This run uses the IHP SG13G2 PDK with a modified .lib file. The gates' delay, capacitance and power values were changed, so the results differ from those of the original IHP SG13G2. The other PDK files (.lef, .gds, wire RC) are unchanged.

===== src/rtl/hazard_scoreboard.sv =====
// Hazard controller for a forwarding-less five-stage pipeline: counts in-flight
// register writes, stalls ID on RAW/WAW hazards, squashes on taken branches, drains on request.
module hazard_scoreboard #(
    parameter int NREG  = 32,
    parameter int CNTW  = 2,
    parameter int PERFW = 16
) (
    input  logic              clk,
    input  logic              reset,
    input  logic              id_valid,
    input  logic [4:0]        id_rs,
    input  logic [4:0]        id_rt,
    input  logic              id_uses_rs,
    input  logic              id_uses_rt,
    input  logic              id_reg_write,
    input  logic [4:0]        id_rd,
    input  logic              wb_reg_write,
    input  logic [4:0]        wb_rd,
    input  logic              ex_branch_taken,
    input  logic              drain_req,
    output logic              stall,
    output logic              bubble,
    output logic              flush,
    output logic              issue,
    output logic              drained,
    output logic [NREG-1:0]   pending_mask,
    output logic [PERFW-1:0]  stall_count,
    output logic              sb_error
);

    localparam logic [1:0] ST_RUN   = 2'd0;
    localparam logic [1:0] ST_DRAIN = 2'd1;
    localparam logic [1:0] ST_IDLE  = 2'd2;

    localparam logic [CNTW-1:0] CNT_FULL = '1;

    logic [CNTW-1:0]  cnt_reg [NREG];
    logic [CNTW-1:0]  cnt_next [NREG];
    logic [1:0]       state_reg, state_next;
    logic             sb_error_reg, sb_error_next;
    logic [PERFW-1:0] stall_count_reg, stall_count_next;

    logic             haz_rs, haz_rt, haz_waw, haz;
    logic             stall_c, bubble_c, flush_c, issue_c;
    logic             issue_write, retire_err;
    logic [NREG-1:0]  inc_vec, dec_vec, pending_vec;

    assign haz_rs  = id_uses_rs && (id_rs != 5'd0) && (cnt_reg[id_rs] != '0);
    assign haz_rt  = id_uses_rt && (id_rt != 5'd0) && (cnt_reg[id_rt] != '0);
    // A full counter has no room for another in-flight write to the same register.
    assign haz_waw = id_reg_write && (id_rd != 5'd0) && (cnt_reg[id_rd] == CNT_FULL);
    assign haz     = id_valid && (haz_rs || haz_rt || haz_waw);

    always_comb begin
        stall_c  = 1'b0;
        bubble_c = 1'b0;
        flush_c  = 1'b0;
        issue_c  = 1'b0;
        case (state_reg)
            ST_RUN: begin
                if (ex_branch_taken) begin
                    flush_c  = 1'b1;
                    bubble_c = 1'b1;
                end else if (haz) begin
                    stall_c  = 1'b1;
                    bubble_c = 1'b1;
                end else begin
                    issue_c  = id_valid;
                end
            end
            ST_DRAIN: begin
                stall_c  = 1'b1;
                bubble_c = 1'b1;
                flush_c  = ex_branch_taken;
            end
            default: begin
                stall_c  = 1'b1;
                bubble_c = 1'b1;
            end
        endcase
    end

    assign issue_write = issue_c && id_reg_write && (id_rd != 5'd0);
    assign retire_err  = wb_reg_write && (wb_rd != 5'd0) && (cnt_reg[wb_rd] == '0);

    always_comb begin
        for (int r = 0; r < NREG; r++) begin
            inc_vec[r]     = (r != 0) && issue_c && id_reg_write && (id_rd == 5'(r));
            dec_vec[r]     = (r != 0) && wb_reg_write && (wb_rd == 5'(r)) && (cnt_reg[r] != '0);
            pending_vec[r] = (cnt_reg[r] != '0);
            cnt_next[r]    = cnt_reg[r];
            if (inc_vec[r] && !dec_vec[r]) begin
                cnt_next[r] = cnt_reg[r] + CNTW'(1);
            end else if (dec_vec[r] && !inc_vec[r]) begin
                cnt_next[r] = cnt_reg[r] - CNTW'(1);
            end
        end
    end

    always_comb begin
        state_next = state_reg;
        case (state_reg)
            ST_RUN: begin
                if (drain_req) state_next = ST_DRAIN;
            end
            ST_DRAIN: begin
                if (!drain_req) begin
                    state_next = ST_RUN;
                end else if ((pending_vec == '0) && !issue_write) begin
                    state_next = ST_IDLE;
                end
            end
            default: begin
                if (!drain_req) state_next = ST_RUN;
            end
        endcase
    end

    assign sb_error_next    = sb_error_reg || retire_err;
    assign stall_count_next = (stall_c && (stall_count_reg != '1)) ?
                              stall_count_reg + PERFW'(1) : stall_count_reg;

    always_ff @(posedge clk or posedge reset) begin
        if (reset) begin
            for (int r = 0; r < NREG; r++) begin
                cnt_reg[r] <= '0;
            end
            state_reg       <= ST_RUN;
            sb_error_reg    <= 1'b0;
            stall_count_reg <= '0;
        end else begin
            for (int r = 0; r < NREG; r++) begin
                cnt_reg[r] <= cnt_next[r];
            end
            state_reg       <= state_next;
            sb_error_reg    <= sb_error_next;
            stall_count_reg <= stall_count_next;
        end
    end

    // Gate the combinational controls so reset releases them without an edge.
    assign stall        = stall_c  && !reset;
    assign bubble       = bubble_c && !reset;
    assign flush        = flush_c  && !reset;
    assign issue        = issue_c  && !reset;
    assign drained      = (state_reg == ST_IDLE);
    assign pending_mask = pending_vec;
    assign stall_count  = stall_count_reg;
    assign sb_error     = sb_error_reg;

endmodule


===== config.mk =====
export PLATFORM = ihp-sg13g2
export DESIGN_NAME = hazard_scoreboard
export DESIGN_NICKNAME = d
export VERILOG_FILES = /design/src/rtl/hazard_scoreboard.sv
export SDC_FILE = /design/constraint.sdc
export NUM_CORES = 1
export LEC_CHECK = 0
export BUFFER_PORTS_ARGS = -buffer_cell sg13g2_buf_2
export CORE_MARGIN = 20
export CORE_UTILIZATION = 30
export CTS_CLUSTER_SIZE = 7
export DETAILED_ROUTE_END_ITERATION = 7
export LIB_FILES = /design/modified/sg13g2_stdcell_typ_1p20V_25C.lib
export PLACE_DENSITY = 0.48
export SLEW_MARGIN = 20
export SYNTH_ARGS = -nofsm -noshare
export SYNTH_HDL_FRONTEND = slang
export SYNTH_SLANG_ARGS = --single-unit

===== constraint.sdc =====
create_clock -name clk -period 10.5 [get_ports clk]
set_clock_uncertainty 0.1 [all_clocks]
set_input_delay 2.1 -clock clk [delete_from_list [all_inputs] [get_ports clk]]
set_output_delay 2.1 -clock clk [all_outputs]
set_load 0.005 [all_outputs]

===== ihp-sg13g2_excerpts/config.mk =====
# Some lines of ihp-sg13g2/config.mk
# A value set with ?= is a default, which the design's own settings replace.
export DONT_USE_CELLS += \
sg13g2_lgcp_1 \
sg13g2_sighold \
sg13g2_slgcp_1 \
sg13g2_dfrbp_2
export MIN_ROUTING_LAYER    ?= Metal2
export MAX_ROUTING_LAYER    ?= Metal5

===== ihp-sg13g2_excerpts/tech.lef =====
# Some lines of ihp-sg13g2/lef/sg13g2_tech.lef
LAYER Metal2
  TYPE ROUTING ;
  DIRECTION VERTICAL ;
  PITCH 0.48 ;
  WIDTH 0.20 ;
END Metal2
LAYER Metal3
  TYPE ROUTING ;
  DIRECTION HORIZONTAL ;
  PITCH 0.42 ;
  WIDTH 0.20 ;
END Metal3
LAYER Metal4
  TYPE ROUTING ;
  DIRECTION VERTICAL ;
  PITCH 0.48 ;
  WIDTH 0.20 ;
END Metal4
LAYER Metal5
  TYPE ROUTING ;
  DIRECTION HORIZONTAL ;
  PITCH 0.42 ;
  WIDTH 0.20 ;
END Metal5
# Some lines of ihp-sg13g2/lef/sg13g2_stdcell.lef
SITE CoreSite
  CLASS CORE ;
  SIZE 0.48 BY 3.78 ;
END CoreSite

===== ihp-sg13g2_excerpts/setRC.tcl =====
# Some lines of ihp-sg13g2/setRC.tcl
# Resistance in kohm and capacitance in pF, per um of wire. Final timing uses extracted values instead.
set_layer_rc -layer Metal2 -resistance 2.53519E-03 -capacitance 1.69121E-04
set_layer_rc -layer Metal3 -resistance 1.54329E-03 -capacitance 1.82832E-04
set_layer_rc -layer Metal4 -resistance 6.31424E-04 -capacitance 1.66454E-04
set_layer_rc -layer Metal5 -resistance 6.84051E-04 -capacitance 8.57431E-05
set_wire_rc -signal -resistance 2.07259E-03 -capacitance 1.73072E-04
set_wire_rc -clock -resistance 2.48603E-03 -capacitance 1.44812E-04

===== ihp-sg13g2_excerpts/modified/cells.lib =====
/* modified .lib: these are not the original PDK's values */
/* Excerpt of the modified library that the flow read. It holds, for a selection of cell families,
   the type with the most instances after synthesis (run 1). Some cells of the worst setup path
   after synthesis (run 1) are included. Some of that path's arcs have their delay table, with only
   the index points near the path's slews and loads. Further tables are examples, with their first
   few index points only. Everything else is left out. */
/* /design/modified/sg13g2_stdcell_typ_1p20V_25C.lib (modified) */
library (sg13g2_stdcell_typ_1p20V_25C) {
  delay_model : table_lookup;
  capacitive_load_unit (1,pf);
  leakage_power_unit : "1pW";
  time_unit : "1ns";
  voltage_unit : "1V";
  input_threshold_pct_fall : 50;
  input_threshold_pct_rise : 50;
  nom_voltage : 1.2;
  output_threshold_pct_fall : 50;
  output_threshold_pct_rise : 50;
  slew_lower_threshold_pct_fall : 20;
  slew_lower_threshold_pct_rise : 20;
  slew_upper_threshold_pct_fall : 80;
  slew_upper_threshold_pct_rise : 80;
  power_lut_template (POWER_7x7ds1) {
    variable_1 : input_transition_time;
    variable_2 : total_output_net_capacitance;
  }
  lu_table_template (TIMING_DELAY_7x7ds1) {
    variable_1 : input_net_transition;
    variable_2 : total_output_net_capacitance;
  }
  power_lut_template (passive_POWER_7x1ds1) {
    variable_1 : input_transition_time;
  }
  cell (sg13g2_a21oi_1) {
    area : 9.072;
    cell_leakage_power : 180.874;
    pin (Y) {
      direction : "output";
      function : "!((A1*A2)+B1)";
      max_capacitance : 0.3;
      timing () {
        related_pin : "A1";
        timing_sense : negative_unate;
        timing_type : combinational;
        cell_rise (TIMING_DELAY_7x7ds1) {
          index_1 ("0.0186, 0.0966, 0.174");
          index_2 ("0.001, 0.0234, 0.039");
          values ( \
            "0.0844384, 0.321665, 0.483725", \
            "0.130766, 0.380092, 0.542914", \
            "0.156126, 0.429214, 0.594108" \
          );
        }
      }
    }
    pin (A1) {
      direction : "input";
      capacitance : 0.00280295;
    }
    pin (A2) {
      direction : "input";
      capacitance : 0.00283603;
    }
    pin (B1) {
      direction : "input";
      capacitance : 0.00267681;
    }
  }
  cell (sg13g2_and2_1) {
    area : 9.072;
    cell_leakage_power : 159.628;
    pin (X) {
      direction : "output";
      function : "(A*B)";
      max_capacitance : 0.3;
      timing () {
        related_pin : "A";
        timing_sense : positive_unate;
        timing_type : combinational;
        cell_rise (TIMING_DELAY_7x7ds1) {
          index_1 ("1.263, 2.5074");
          index_2 ("0.001, 0.0234");
          values ( \
            "0.28648, 0.397556", \
            "0.370867, 0.507889" \
          );
        }
      }
    }
    pin (A) {
      direction : "input";
      capacitance : 0.00254256;
    }
    pin (B) {
      direction : "input";
      capacitance : 0.00253612;
    }
  }
  cell (sg13g2_buf_1) {
    area : 7.2576;
    cell_leakage_power : 145.618;
    pin (X) {
      direction : "output";
      function : "A";
      max_capacitance : 0.3;
      timing () {
        related_pin : "A";
        timing_sense : positive_unate;
        timing_type : combinational;
        cell_rise (TIMING_DELAY_7x7ds1) {
          index_1 ("0.0186, 0.0966, 0.174");
          index_2 ("0.001, 0.0234, 0.039");
          values ( \
            "0.0596411, 0.138378, 0.190669", \
            "0.0995692, 0.179074, 0.23145", \
            "0.124546, 0.204935, 0.257212" \
          );
        }
      }
    }
    pin (A) {
      direction : "input";
      capacitance : 0.00185598;
    }
  }
  cell (sg13g2_dfrbpq_1) {
    area : 48.9888;
    cell_leakage_power : 648.355;
    pin (Q) {
      direction : "output";
      function : "IQ";
      max_capacitance : 0.3;
      timing () {
        related_pin : "CLK";
        timing_sense : non_unate;
        timing_type : rising_edge;
        cell_rise (TIMING_DELAY_7x7ds1) {
          index_1 ("0.0186, 0.0966");
          index_2 ("0.001, 0.0234, 0.039");
          values ( \
            "0.165691, 0.234849, 0.280764", \
            "0.205516, 0.275284, 0.321322" \
          );
        }
      }
    }
    pin (CLK) {
      direction : "input";
      capacitance : 0.00274198;
      internal_power () {
        rise_power (passive_POWER_7x1ds1) {
          index_1 ("0.0186, 0.0966, 0.174");
          values ( \
            "0.013698, 0.013219, 0.0132518" \
          );
        }
      }
    }
    pin (D) {
      direction : "input";
      capacitance : 0.00140542;
    }
    pin (RESET_B) {
      direction : "input";
      capacitance : 0.00503579;
    }
    ff (IQ,IQN) {
      clear : "RESET_B'";
      clocked_on : "CLK";
      next_state : "D";
    }
  }
  cell (sg13g2_inv_1) {
    area : 5.4432;
    cell_leakage_power : 79.384;
    pin (Y) {
      direction : "output";
      function : "!(A)";
      max_capacitance : 0.3;
      timing () {
        related_pin : "A";
        timing_sense : negative_unate;
        timing_type : combinational;
        cell_rise (TIMING_DELAY_7x7ds1) {
          index_1 ("0.0186, 0.0966");
          index_2 ("0.18, 0.3");
          values ( \
            "0.756533, 1.24026", \
            "0.82278, 1.30555" \
          );
        }
      }
    }
    pin (A) {
      direction : "input";
      capacitance : 0.00255203;
    }
  }
  cell (sg13g2_mux4_1) {
    area : 38.1024;
    cell_leakage_power : 390.579;
    pin (X) {
      direction : "output";
      function : "(A0*(!S0*!S1))+(A1*(S0*!S1))+(A2*(!S0*S1))+(A3*(S0*S1))";
      max_capacitance : 0.3;
      timing () {
        related_pin : "A0";
        timing_sense : positive_unate;
        timing_type : combinational;
        cell_rise (TIMING_DELAY_7x7ds1) {
          index_1 ("0.0186, 0.0966");
          index_2 ("0.001, 0.0234, 0.039");
          values ( \
            "0.218614, 0.345308, 0.416806", \
            "0.271009, 0.397918, 0.469443" \
          );
        }
      }
      internal_power () {
        related_pin : "S1";
        rise_power (POWER_7x7ds1) {
          index_1 ("0.0186, 0.0966, 0.174");
          index_2 ("0.001, 0.0234, 0.039");
          values ( \
            "0.00803139, 0.00835452, 0.00840388", \
            "0.00834826, 0.00873965, 0.00876536", \
            "0.00864197, 0.00893799, 0.00901575" \
          );
        }
      }
    }
    pin (A0) {
      direction : "input";
      capacitance : 0.00253198;
    }
    pin (A1) {
      direction : "input";
      capacitance : 0.00251136;
    }
    pin (A2) {
      direction : "input";
      capacitance : 0.00253076;
    }
    pin (A3) {
      direction : "input";
      capacitance : 0.00258696;
    }
    pin (S0) {
      direction : "input";
      capacitance : 0.00750639;
    }
    pin (S1) {
      direction : "input";
      capacitance : 0.00456643;
    }
  }
  cell (sg13g2_nand2_1) {
    area : 7.2576;
    cell_leakage_power : 115.369;
    pin (Y) {
      direction : "output";
      function : "!(A*B)";
      max_capacitance : 0.3;
      timing () {
        related_pin : "A";
        timing_sense : negative_unate;
        timing_type : combinational;
        cell_rise (TIMING_DELAY_7x7ds1) {
          index_1 ("0.0186, 0.0966, 0.174");
          index_2 ("0.001, 0.0234, 0.039");
          values ( \
            "0.0361216, 0.138108, 0.206853", \
            "0.0694919, 0.205926, 0.277123", \
            "0.0861451, 0.25966, 0.33936" \
          );
        }
      }
      internal_power () {
        related_pin : "B";
        rise_power (POWER_7x7ds1) {
          index_1 ("0.0186, 0.0966, 0.174");
          index_2 ("0.001, 0.0234, 0.039");
          values ( \
            "0.00281968, 0.00303295, 0.00299727", \
            "0.00259917, 0.00283617, 0.00284369", \
            "0.00276733, 0.00274703, 0.00280067" \
          );
        }
      }
    }
    pin (A) {
      direction : "input";
      capacitance : 0.00308795;
    }
    pin (B) {
      direction : "input";
      capacitance : 0.00318659;
    }
  }
  cell (sg13g2_nor2_1) {
    area : 7.2576;
    cell_leakage_power : 107.801;
    pin (Y) {
      direction : "output";
      function : "!(A+B)";
      max_capacitance : 0.3;
      timing () {
        related_pin : "A";
        timing_sense : negative_unate;
        timing_type : combinational;
        cell_rise (TIMING_DELAY_7x7ds1) {
          index_1 ("0.0186, 0.0966");
          index_2 ("0.001, 0.0234, 0.039");
          values ( \
            "0.0478206, 0.197125, 0.299473", \
            "0.0747961, 0.232606, 0.335298" \
          );
        }
      }
    }
    pin (A) {
      direction : "input";
      capacitance : 0.00304068;
    }
    pin (B) {
      direction : "input";
      capacitance : 0.00291906;
    }
  }
  cell (sg13g2_o21ai_1) {
    area : 9.072;
    cell_leakage_power : 102.578;
    pin (Y) {
      direction : "output";
      function : "!((A1+A2)*B1)";
      max_capacitance : 0.3;
      timing () {
        related_pin : "A1";
        timing_sense : negative_unate;
        timing_type : combinational;
        cell_rise (TIMING_DELAY_7x7ds1) {
          index_1 ("0.0186, 0.0966, 0.174");
          index_2 ("0.001, 0.0234");
          values ( \
            "0.0882308, 0.295188", \
            "0.12586, 0.337962", \
            "0.150327, 0.37457" \
          );
        }
      }
    }
    pin (A1) {
      direction : "input";
      capacitance : 0.0034727;
    }
    pin (A2) {
      direction : "input";
      capacitance : 0.00344082;
    }
    pin (B1) {
      direction : "input";
      capacitance : 0.00330592;
    }
  }
  cell (sg13g2_or2_1) {
    area : 9.072;
    cell_leakage_power : 112.597;
    pin (X) {
      direction : "output";
      function : "(A+B)";
      max_capacitance : 0.3;
      timing () {
        related_pin : "A";
        timing_sense : positive_unate;
        timing_type : combinational;
        cell_rise (TIMING_DELAY_7x7ds1) {
          index_1 ("0.0186, 0.0966");
          index_2 ("0.001, 0.0234, 0.039");
          values ( \
            "0.0862411, 0.187182, 0.253634", \
            "0.143102, 0.244843, 0.311376" \
          );
        }
      }
    }
    pin (A) {
      direction : "input";
      capacitance : 0.00195031;
    }
    pin (B) {
      direction : "input";
      capacitance : 0.00181472;
    }
  }
  cell (sg13g2_tielo) {
    area : 7.2576;
    cell_leakage_power : 62.4758;
    pin (L_LO) {
      direction : "output";
      function : "0";
    }
  }
  cell (sg13g2_xor2_1) {
    area : 14.5152;
    cell_leakage_power : 179.272;
    pin (X) {
      direction : "output";
      function : "(A^B)";
      max_capacitance : 0.3;
      timing () {
        related_pin : "A";
        timing_sense : non_unate;
        timing_type : combinational;
        cell_rise (TIMING_DELAY_7x7ds1) {
          index_1 ("0.0186, 0.0966");
          index_2 ("0.001, 0.0234, 0.039");
          values ( \
            "0.0751695, 0.244054, 0.359722", \
            "0.111795, 0.286422, 0.402467" \
          );
        }
      }
    }
    pin (A) {
      direction : "input";
      capacitance : 0.00540055;
    }
    pin (B) {
      direction : "input";
      capacitance : 0.00482747;
    }
  }
}

# results with the modified .lib
The excerpt's cells in the synthesized netlist (run 1)
{"cell": "dfrbpq_1", "count": 81, "area_um2": 3968.1}
{"cell": "nand2_1", "count": 80, "area_um2": 580.6}
{"cell": "inv_1", "count": 77, "area_um2": 419.1}
{"cell": "buf_1", "count": 70, "area_um2": 508.0}
{"cell": "nor2_1", "count": 49, "area_um2": 355.6}
{"cell": "o21ai_1", "count": 46, "area_um2": 417.3}
{"cell": "a21oi_1", "count": 35, "area_um2": 317.5}
{"cell": "mux4_1", "count": 31, "area_um2": 1181.2}
{"cell": "xor2_1", "count": 24, "area_um2": 348.4}
{"cell": "or2_1", "count": 18, "area_um2": 163.3}
{"cell": "and2_1", "count": 17, "area_um2": 154.2}
{"cell": "tielo", "count": 1, "area_um2": 7.3}
{"cell": "types not in the excerpt (17)", "count": 318, "area_um2": 3376.3}
{"cell": "total", "count": 847, "area_um2": 11797.0}

Slew, load and delay along the worst setup path after synthesis (run 1)
Ideal clock, no wire load.
{"block": "synth_path_start", "path_type": "input -> output", "input_arrival_ns": 2.1000}
{"cell": "inv_1", "arc": "A->Y", "edge_in_out": "fall->rise", "input_transition_ns": 0.0000, "fanout": 82, "load_pF": 0.4112, "cell_delay_ns": 1.6733}
{"cell": "and2_1", "arc": "A->X", "edge_in_out": "rise->rise", "input_transition_ns": 2.4216, "fanout": 1, "load_pF": 0.0050, "cell_delay_ns": 0.3892}
{"block": "synth_capture", "t_arrival_ns": 4.1625, "required_time_ns": 8.3000, "path_slack_ns": 4.1375}

# results with the modified .lib
==> results.toml, run 1 <==
[floorplanning]
core_area_um2 = 38120
initial_core_util = 0.3094
die_area_um2 = 56790
fp.dieH_um = 238.3
io_pins = 83
tapCellCount = 0
die_w_um = 238.3
rows = 51

[power_and_ir_drop]
p_per_area_nw_per_um2 = 100.8
p_leak_uw = 1.792
worst_ir_drop_vdd_mv = 5.022

[yosys]
ys_top_cells_by_count = "dfrbpq_1 (81), nand2_1 (80), inv_1 (77)"
synth.avg_cell_area_um2 = 13.93
synth-seq-area-share = 0.3364
synth_flop_cell = "dfrbpq_1"
ys_warn_count = 1
yosys.area.top_type = "dfrbpq_1"
ys_ff_latch = 81
syn_nets = 876
yosysTopAreaCellShare = 0.3364
synth.top_cells.by_area = "dfrbpq_1 (34%), mux4_1 (10%), nand3_1 (5.0%)"
synthCells = 847
ys_types = 29
synth.most_common_cell = "dfrbpq_1"
synth_area_um2 = 11800

[critical_path]
crit_path_start_kind = "input pin"
worst-path-max-fanout = 8
crit_family = "compound AO/OA/AOI/OAI gates"
endpoint_kind = "output port"
cpMaxStageDelayCell = "nand3_1"
slowest_delay_ns = 0.49
required_ns = 8.30
crit_type = "input pin to output port"
path_buf_inv = 4
crit_path_cell_trace = "buf_2 > buf_1 > buf_1 > mux4_1 > or2_1 > o21ai_1 > nor4_1 > a22oi_1 > nand3_1 > a21o_1 > and2_1 > buf_2"
critPathArrivalTime_ns = 5.11

[cts]
numCtsBuffers = 17
cts_root_buffer = "buf_8"
numClockSinks = 81
cts-hold-fix-buffers = 0
cts_buffer_depth = 2
clock_latency_ns = 0.34
postCtsSetupBuffers = 0
cts.repair.resized = 0
clk_pin_slew_worst_paths_ns = 0.04
htree_levels = 4
tritoncts = "done"

[sta]
tns_ns = 0
fmax_mhz = 136.8
tightest_slew_ns = 0.7772
maxSlewHeadroom = 0.6901
hold_viol_final = 0
rsz0062_at_grt = "false"
report.final.slew_viol_count = 0
period_minus_slack_ns = 7.308
finalCritPeriodShare = 0.6960
hold_ws_ns = 0.2207
drv_fanout = 1
setup_viol = 0

[placed_design]
place_area_um2 = 11870
dp.cells = 856
port_buffers = 81
gp_congestion = 0.5690
dpl.hpwl_um = 24260

[layout]
fin_area_um2 = 12840
fin_nets = 904
fillerInstances = 2533
drive_above_1_share = 0.1351
fin_cells = 888
antenna-diode-count = 0
regArea_um2 = 3968
multi_input_area_um2 = 6383
syn_to_final_growth_pct = 8.798
largest_register_ffs = 62

[route]
via_count = 5897
via_per_inst = 6.641
drtAntennaViolNets = 0
first_pass_iters = 4
drcViolationCount = 0
wl_per_cell_um = 33.71
routed_wl_um = 29940
drt_iter0_drc = 336

[worst_hold_path]
hold_path_class = "flop to flop"

[global_routing]
grt_start_max_net_pins = 17
grt_pass1_wl_um = 44300
grt_pass1_vias = 5914
antenna_found_initial = 0
grt-ovfl-total = 0
track_usage = 0.06928

[status]
violations = "fanout limit"
status = "finished with violations"

[flow_run]
cap_violations = 0
==> worst paths after layout <==
check | startpoint | endpoint | slack [ns] | depth (start not counted)
setup / recovery | id_rd[0] | stall | 3.19 | 12
hold / removal | stall_count[1] | stall_count[1] | 0.22 | 1
setup reg to reg | cnt_reg[7] | cnt_reg[25] | 6.65 | 10
hold reg to reg | stall_count[1] | stall_count[1] | 0.22 | 1
max in group asynchronous | reset | cnt_reg[31] | 6.73 | 7
min in group asynchronous | reset | cnt_reg[46] | 2.16 | 2
==> cell usage in the layout, fill, tap and decap left out, types with 15 or more instances in the layout <==
cell type  synthesis  routed
buf_16             0      16
or2_1             18      18
and2_1            17      17
a21oi_1           35      35
buf_1             70      49
nand3_1           65      65
o21ai_1           46      46
xnor2_1           21      21
buf_2             42      81
dfrbpq_1          81      81
buf_4              9      15
nor2_1            49      49
mux4_1            31      31
xor2_1            24      24
inv_1             77      77
nand2_1           80      80
nand2b_1          18      18
nand4_1           52      52
nor2b_1           15      15
nor3_1            44      44
==> stage by stage <==
step	worst slack, ns	util	total power [µW]
finish	3.192	0.3367	1294
global route	2.956	0.3367	1331
CTS	3.215	0.3367	1300
detailed placement	3.228	0.3113	750.6
global placement	3.248	0.3113	751.3
floorplan	4.137	-	700.2
==> cell type report <==
cell class | count | area share
inverters | 77 | 0.03265
multi-input cells | 567 | 0.4973
flip-flops and latches | 81 | 0.3092
tie cells | 1 | 0.0005654
repair buffers | 130 | 0.08496
clock buffers | 32 | 0.07535
==> routing by layer <==
| layer | track usage | up-vias | wire length (µm) |
|---|---|---|---|
| Metal5 | 0 | - | 6 |
| Metal4 | 0 | 2 | 892 |
| Metal3 | 0.1232 | 135 | 14730 |
| Metal2 | 0.1570 | 2750 | 14310 |
| Metal1 | - | 3010 | - |
==> kinds of logic after synthesis <==
kind of cell           after synthesis  synth area share
AO/OA/AOI/OAI                       99           0.08165
XOR/XNOR                            45           0.05537
buffers and inverters              198            0.1220
flip-flops                          81            0.3364
multiplexers                        40            0.1140
other                                1         0.0006152
AND/OR/NAND/NOR                    383            0.2901
==> where the power goes <==
group / total (µW) / internal (µW) / switching (µW)
combinational: 165 / 85.6 / 78.8
sequential: 579 / 559 / 20.2
clock: 551 / 444 / 105
Power figures use the tool's default switching activity.
==> run 2, diff against run 1 <==
--- a/config.mk
+++ b/config.mk
@@ -11,7 +11,7 @@
 export CTS_CLUSTER_SIZE = 7
 export DETAILED_ROUTE_END_ITERATION = 7
 export LIB_FILES = /design/modified/sg13g2_stdcell_typ_1p20V_25C.lib
-export PLACE_DENSITY = 0.48
+export PLACE_DENSITY = 0.5
 export SLEW_MARGIN = 20
 export SYNTH_ARGS = -nofsm -noshare
 export SYNTH_HDL_FRONTEND = slang
==> constraint.sdc (replaced) <==
create_clock -name clk -period 6.2 [get_ports clk]
set_clock_uncertainty 0.1 [all_clocks]
set_input_delay 1.24 -clock clk [delete_from_list [all_inputs] [get_ports clk]]
set_output_delay 1.24 -clock clk [all_outputs]
set_load 0.005 [all_outputs]
# results with the modified .lib
==> run 2 against run 1 <==
Sequential share of layout area down 0.070 points. Critical endpoint unchanged. The flow still finishes with violations (fanout limit). Die area stayed put. Wire length down 0.13%. Critical path type unchanged. Power up 69%. Global-route usage about the same. Final cell count is 0.45% higher. Sequential cell count is the same.
==> results.toml, run 2 (synthesis results as in run 1) <==
[cts]
clk_pin_slew_worst_paths_ns = 0.04
htree_levels = 4
numClockSinks = 81
cts.repair.resized = 0
cts_buffer_depth = 2
clock_latency_ns = 0.34
cts-hold-fix-buffers = 0
tritoncts = "done"
postCtsSetupBuffers = 0
cts_root_buffer = "buf_8"
numCtsBuffers = 17

[power_and_ir_drop]
p_per_area_nw_per_um2 = 170.4
p_leak_uw = 1.794
total_power_uw = 2193
worst_ir_drop_vdd_mv = 3.133

[layout]
antenna-diode-count = 0
layout_common_cells = "dfrbpq_1 (81), buf_2 (81), nand2_1 (80)"
largest_register_ffs = 62
drive_above_1_share = 0.1345
fin_nets = 908
fin_cells = 892
syn_to_final_growth_pct = 9.043

[route]
drcViolationCount = 0
drtAntennaViolNets = 0
via_count = 5947
routed_wl_um = 29900
wl_per_cell_um = 33.52
drt_iter0_drc = 356
via_per_inst = 6.667
metal2_length_um = 14310
dr_wl_metal4_um = 642
first_pass_iters = 4
wl_metal3_um = 14870

[floorplanning]
die_area_um2 = 56790
die_w_um = 238.3
fp.dieH_um = 238.3
tapCellCount = 0
core_area_um2 = 38120
io_pins = 83
initial_core_util = 0.3094
rows = 51

[sta]
setup_viol = 0
report.final.slew_viol_count = 0
drv_fanout = 1
hold_viol_final = 0
tightest_slew_ns = 0.6486
tns_ns = 0
fmax_mhz = 192.0
rsz0062_at_grt = "false"
period_minus_slack_ns = 5.208
maxSlewHeadroom = 0.7413
finalCritPeriodShare = 0.8400

[status]
status = "finished with violations"
violations = "fanout limit"

[critical_path]
crit_type = "input pin to output port"
crit_path_start_kind = "input pin"
endpoint_kind = "output port"
worst-path-max-fanout = 8
required_ns = 4.86
critPathArrivalTime_ns = 3.87

[placed_design]
gp_congestion = 0.5747
dpl.hpwl_um = 23830
port_buffers = 81
dp.cells = 860

[global_routing]
grt_pass1_wl_um = 45070
grt_start_max_net_pins = 17
grt_pass1_vias = 6019
track_usage = 0.06957
antenna_found_initial = 0
grt-ovfl-total = 0

[flow_run]
cap_violations = 0

[worst_hold_path]
hold_path_class = "flop to flop"
[run 2: final cells by class]
| type | count | area [µm²] |
|---|---|---|
| fill | 2520 | 25260 |
| tie | 1 | 7.258 |
| sequential | 81 | 3968 |
| clock buffer | 32 | 967.1 |
| inverter | 77 | 419.1 |
| timing repair buffer | 134 | 1119 |
| multi-input combinational | 567 | 6383 |
[run 2: report_power, final]
group	switching, µW	internal, µW
Combinational	135	146
Sequential	34.6	946
Clock	177	752
Total	347	1840
[run 2: final timing paths]
path                                start        endpoint  slack, ns  cells after the start
setup / recovery                 id_rd[0]           stall       0.99                     11
hold / removal             stall_count[1]  stall_count[1]       0.22                      1
setup reg to reg               cnt_reg[6]  stall_count[3]       2.82                     10
hold reg to reg            stall_count[1]  stall_count[1]       0.22                      1
max in group asynchronous           reset     cnt_reg[21]       3.25                      7
min in group asynchronous           reset     cnt_reg[45]       1.25                      2
[run 2: per-stage QoR]
stage / utilization / cell area [µm²] / hold slack [ns] / setup slack, ns
final: 0.3374 / 12860 / 0.2211 / 0.9922
after global routing: 0.3374 / 12860 / 0.2500 / 0.7310
after CTS: 0.3374 / 12860 / 0.2277 / 0.9570
after detailed placement: 0.3121 / 11900 / 0.2159 / 0.9656
after global placement: 0.3121 / 11900 / 0.2166 / 0.9936
after floorplan: - / 11800 / 0.2093 / 1.557
[run 2: layer usage]
| layer | track usage | vias to the layer above | part of all wire |
|---|---|---|---|
| Metal1 | - | 3024 | - |
| Metal2 | 0.1566 | 2794 | 0.48 |
| Metal3 | 0.1242 | 123 | 0.50 |
| Metal4 | 0.0004562 | 6 | 0.021 |
| Metal5 | 0 | - | 0.0026 |
[run 2: worst max-delay path, stage by stage]
cell and delay (ns):
buf_2 0.12, buf_1 0.33, mux4_1 0.49, mux2_1 0.21
nand4_1 0.10, o21ai_1 0.10, a22oi_1 0.25, nand3_1 0.41
a21o_1 0.40, and2_1 0.12, buf_2 0.09
==> run 3, diff against run 2 <==
--- a/config.mk
+++ b/config.mk
@@ -5,6 +5,7 @@
 export SDC_FILE = /design/constraint.sdc
 export NUM_CORES = 1
 export LEC_CHECK = 0
+export ABC_AREA = 1
 export BUFFER_PORTS_ARGS = -buffer_cell sg13g2_buf_2
 export CORE_MARGIN = 20
 export CORE_UTILIZATION = 30
==> constraint.sdc (replaced) <==
create_clock -name clk -period 4.25 [get_ports clk]
set_clock_uncertainty 0.1 [all_clocks]
set_input_delay 0.85 -clock clk [delete_from_list [all_inputs] [get_ports clk]]
set_output_delay 0.85 -clock clk [all_outputs]
set_load 0.005 [all_outputs]
# results with the modified .lib
==> run 3 against run 2 <==
The flow still finishes with violations (fanout limit). Sequential share of layout area shrank 3.1 points. Wire length up 7.4%. Design area rose by 11%. Critical path type unchanged.
==> results.toml, run 3 <==
[status]
status = "finished with violations"
violations = "fanout limit"

[placed_design]
port_buffers = 81
gp_congestion = 0.5647
post-place-ws_ns = 0.2378
place_area_um2 = 13340
dpl.hpwl_um = 27040

[cts]
numClockSinks = 81
cts.repair.resized = 0
clk_pin_slew_worst_paths_ns = 0.03
cts_buffer_depth = 2
htree_levels = 4
cts-hold-fix-buffers = 0
numCtsBuffers = 17
cts_root_buffer = "buf_8"
postCtsSetupBuffers = 0
clock_latency_ns = 0.34
tritoncts = "done"

[layout]
regArea_um2 = 3968
fin_nets = 1218
layout_common_cells = "nor2_1 (299), inv_1 (166), nor2b_1 (101)"
syn_to_final_growth_pct = 12.53
layout_commonest_cell = "nor2_1"
fin_area_um2 = 14310
drive_above_1_share = 0.1880
multi_input_area_um2 = 7287
fillerInstances = 2817
largest_register_ffs = 62
antenna-diode-count = 0

[critical_path]
crit_path_cell_trace = "buf_2 > buf_2 > inv_8 > nand2_2 > buf_1 > nor2_1 > nor2_1 > nand2_2 > nand2_2 > nand2_1 > nor2_1 > nor2_1 > nor2b_2 > nor2b_2 > nand2_2 > nand2_2 > and2_1 > a21oi_2 > nor2_1 > buf_2"
slowest_delay_ns = 0.24
r2r-start = "cnt_reg[0]"
startpoint = "id_rd[0]"
crit_type = "input pin to output port"
required_ns = 3.30
cpMaxStageDelayCell = "buf_1"
worst-path-max-fanout = 8
endpoint_kind = "output port"
critPathArrivalTime_ns = 3.04
crit_path_start_kind = "input pin"

[worst_hold_path]
min_from = "cnt_reg[10]"
hold_path_class = "flop to flop"

[power_and_ir_drop]
p_per_area_nw_per_um2 = 338.5
worst_ir_drop_vdd_mv = 5.001
netSwitchingFraction = 0.2453
p_int_uw = 3654
pwr-share-seq = 0.411
p_leak_uw = 1.898
combPwrFrac = 0.308
power_switching_uw = 1188
p_clk_frac = 0.281

[yosys]
ys_types = 34
ys_warn_count = 1
synth_xor_area_frac = 0.09358
synth.avg_cell_area_um2 = 11.90
synth_area_um2 = 12720
synth-seq-area-share = 0.3120
synth-compound-area-share = 0.01483
yosysTopAreaCellShare = 0.3120
yosys.area.top_type = "dfrbpq_1"
synth.top_cells.by_area = "dfrbpq_1 (31%), nor2_1 (17%), xnor2_1 (9.4%)"
synth_comb_area_leader = "simple AND/OR/NAND/NOR gates"
ys_ff_latch = 81
syn_nets = 1098
synth_flop_cell = "dfrbpq_1"
synthMuxAreaShare = 0
synthCells = 1069
synthSimpleGateAreaFrac = 0.4645
ys_top_cells_by_count = "nor2_1 (299), inv_1 (166), nor2b_1 (101)"
synth.most_common_cell = "nor2_1"

[sta]
worst_slack_ns = 0.2643
report.final.slew_viol_count = 0
rsz0062_at_grt = "false"
period_minus_slack_ns = 3.986
setup_viol = 0
tightest_slew_ns = 0.5988
maxSlewHeadroom = 0.7612
drv_fanout = 1
hold_viol_final = 0
tns_ns = 0
fmax_mhz = 250.9
finalCritPeriodShare = 0.9378
hold_ws_ns = 0.2251

[route]
wl_per_cell_um = 26.72
metal2_length_um = 15160
dr_wl_metal4_um = 905
first_pass_iters = 4
drcViolationCount = 0
drtAntennaViolNets = 0
via_per_inst = 5.541
via_count = 6660
wl_metal3_um = 16050
drt_iter0_drc = 321
routed_wl_um = 32120

[global_routing]
grt-ovfl-total = 0
grt_pass1_wl_um = 48450
track_usage = 0.07128
antenna_found_initial = 0
grt_pass1_vias = 6806
grt_start_max_net_pins = 17

[floorplanning]
rows = 53
initial_core_util = 0.3090
core_area_um2 = 41160
die_area_um2 = 60470
io_pins = 83
fp.dieH_um = 245.9
tapCellCount = 0
die_w_um = 245.9

[flow_run]
cap_violations = 0
## run 3: cell types whose count changed in the layout (fill, tap and decap cells not counted), moves of 37 or more
| cell | change |
|---|---|
| nor3_1 | +54 |
| xnor2_1 | +61 |
| nor2_2 | +43 |
| nor2_1 | +250 |
| inv_1 | +89 |
| nand4_1 | -48 |
| o21ai_1 | -37 |
| nor2b_1 | +86 |
| nand3_1 | -59 |
## run 3: routing by layer
| metal | vias up | GRT usage | part of all wire |
|---|---|---|---|
| Metal4 | 0 | 0.0004305 | 0.028 |
| Metal5 | - | 0 | 0 |
| Metal1 | 3539 | - | - |
| Metal3 | 125 | 0.1279 | 0.50 |
| Metal2 | 2996 | 0.1594 | 0.47 |
## run 3: stage by stage
stage | utilization | cells | total power, µW
finish | 0.3477 | 1202 | 4844
global route | 0.3477 | 1202 | 5075
CTS | 0.3477 | 1202 | 4866
detailed placement | 0.3242 | 1170 | 3494
global placement | 0.3242 | 1170 | 3497
floorplan | - | 1069 | 2960
## run 3: logic make-up (layout without fill, tap and decap cells)
| kind of cell | count (synthesis) | after routing |
|---|---|---|
| AOI/OAI and AO/OA | 19 | 19 |
| xor gates and xnor gates | 82 | 82 |
| buffers and inverters | 201 | 334 |
| DFF | 81 | 81 |
| other | 1 | 1 |
| and+or+nand+nor | 685 | 685 |
## run 3: power groups by stage
stage | registers [µW] | logic (µW) | clock network (µW)
2_1_floorplan | 1980 | 979 | 0
3_3_place_gp | 2010 | 1490 | 0
3_5_place_dp | 2010 | 1490 | 0
4_1_cts | 1990 | 1500 | 1380
5_1_grt | 2020 | 1640 | 1410
6_report | 1990 | 1490 | 1360
## run 3: critical path: cells and delay by family
kind,cells,cell delay [ns]
compound gates,1,0.21
buf+inv,5,0.76
simple gates,14,1.19
## run 3: final timing paths
check                                    to  slack (ns)  depth (start not counted)
worst max-delay path                  stall        0.26                         20
worst min register to register  cnt_reg[10]        0.23                          1
min in group asynchronous       cnt_reg[18]        0.95                          3
max in group asynchronous       cnt_reg[32]        1.90                          7
worst min-delay path            cnt_reg[10]        0.23                          1
worst max register to register  cnt_reg[55]        1.08                         17
## run 3: final cells by class
cell class / count / area share
Multi-Input combinational cell: 786 / 0.5091
Sequential cell: 81 / 0.2773
Timing Repair Buffer: 125 / 0.07429
Inverter: 177 / 0.07125
Clock buffer: 32 / 0.06757
Tie cell: 1 / 0.0005071
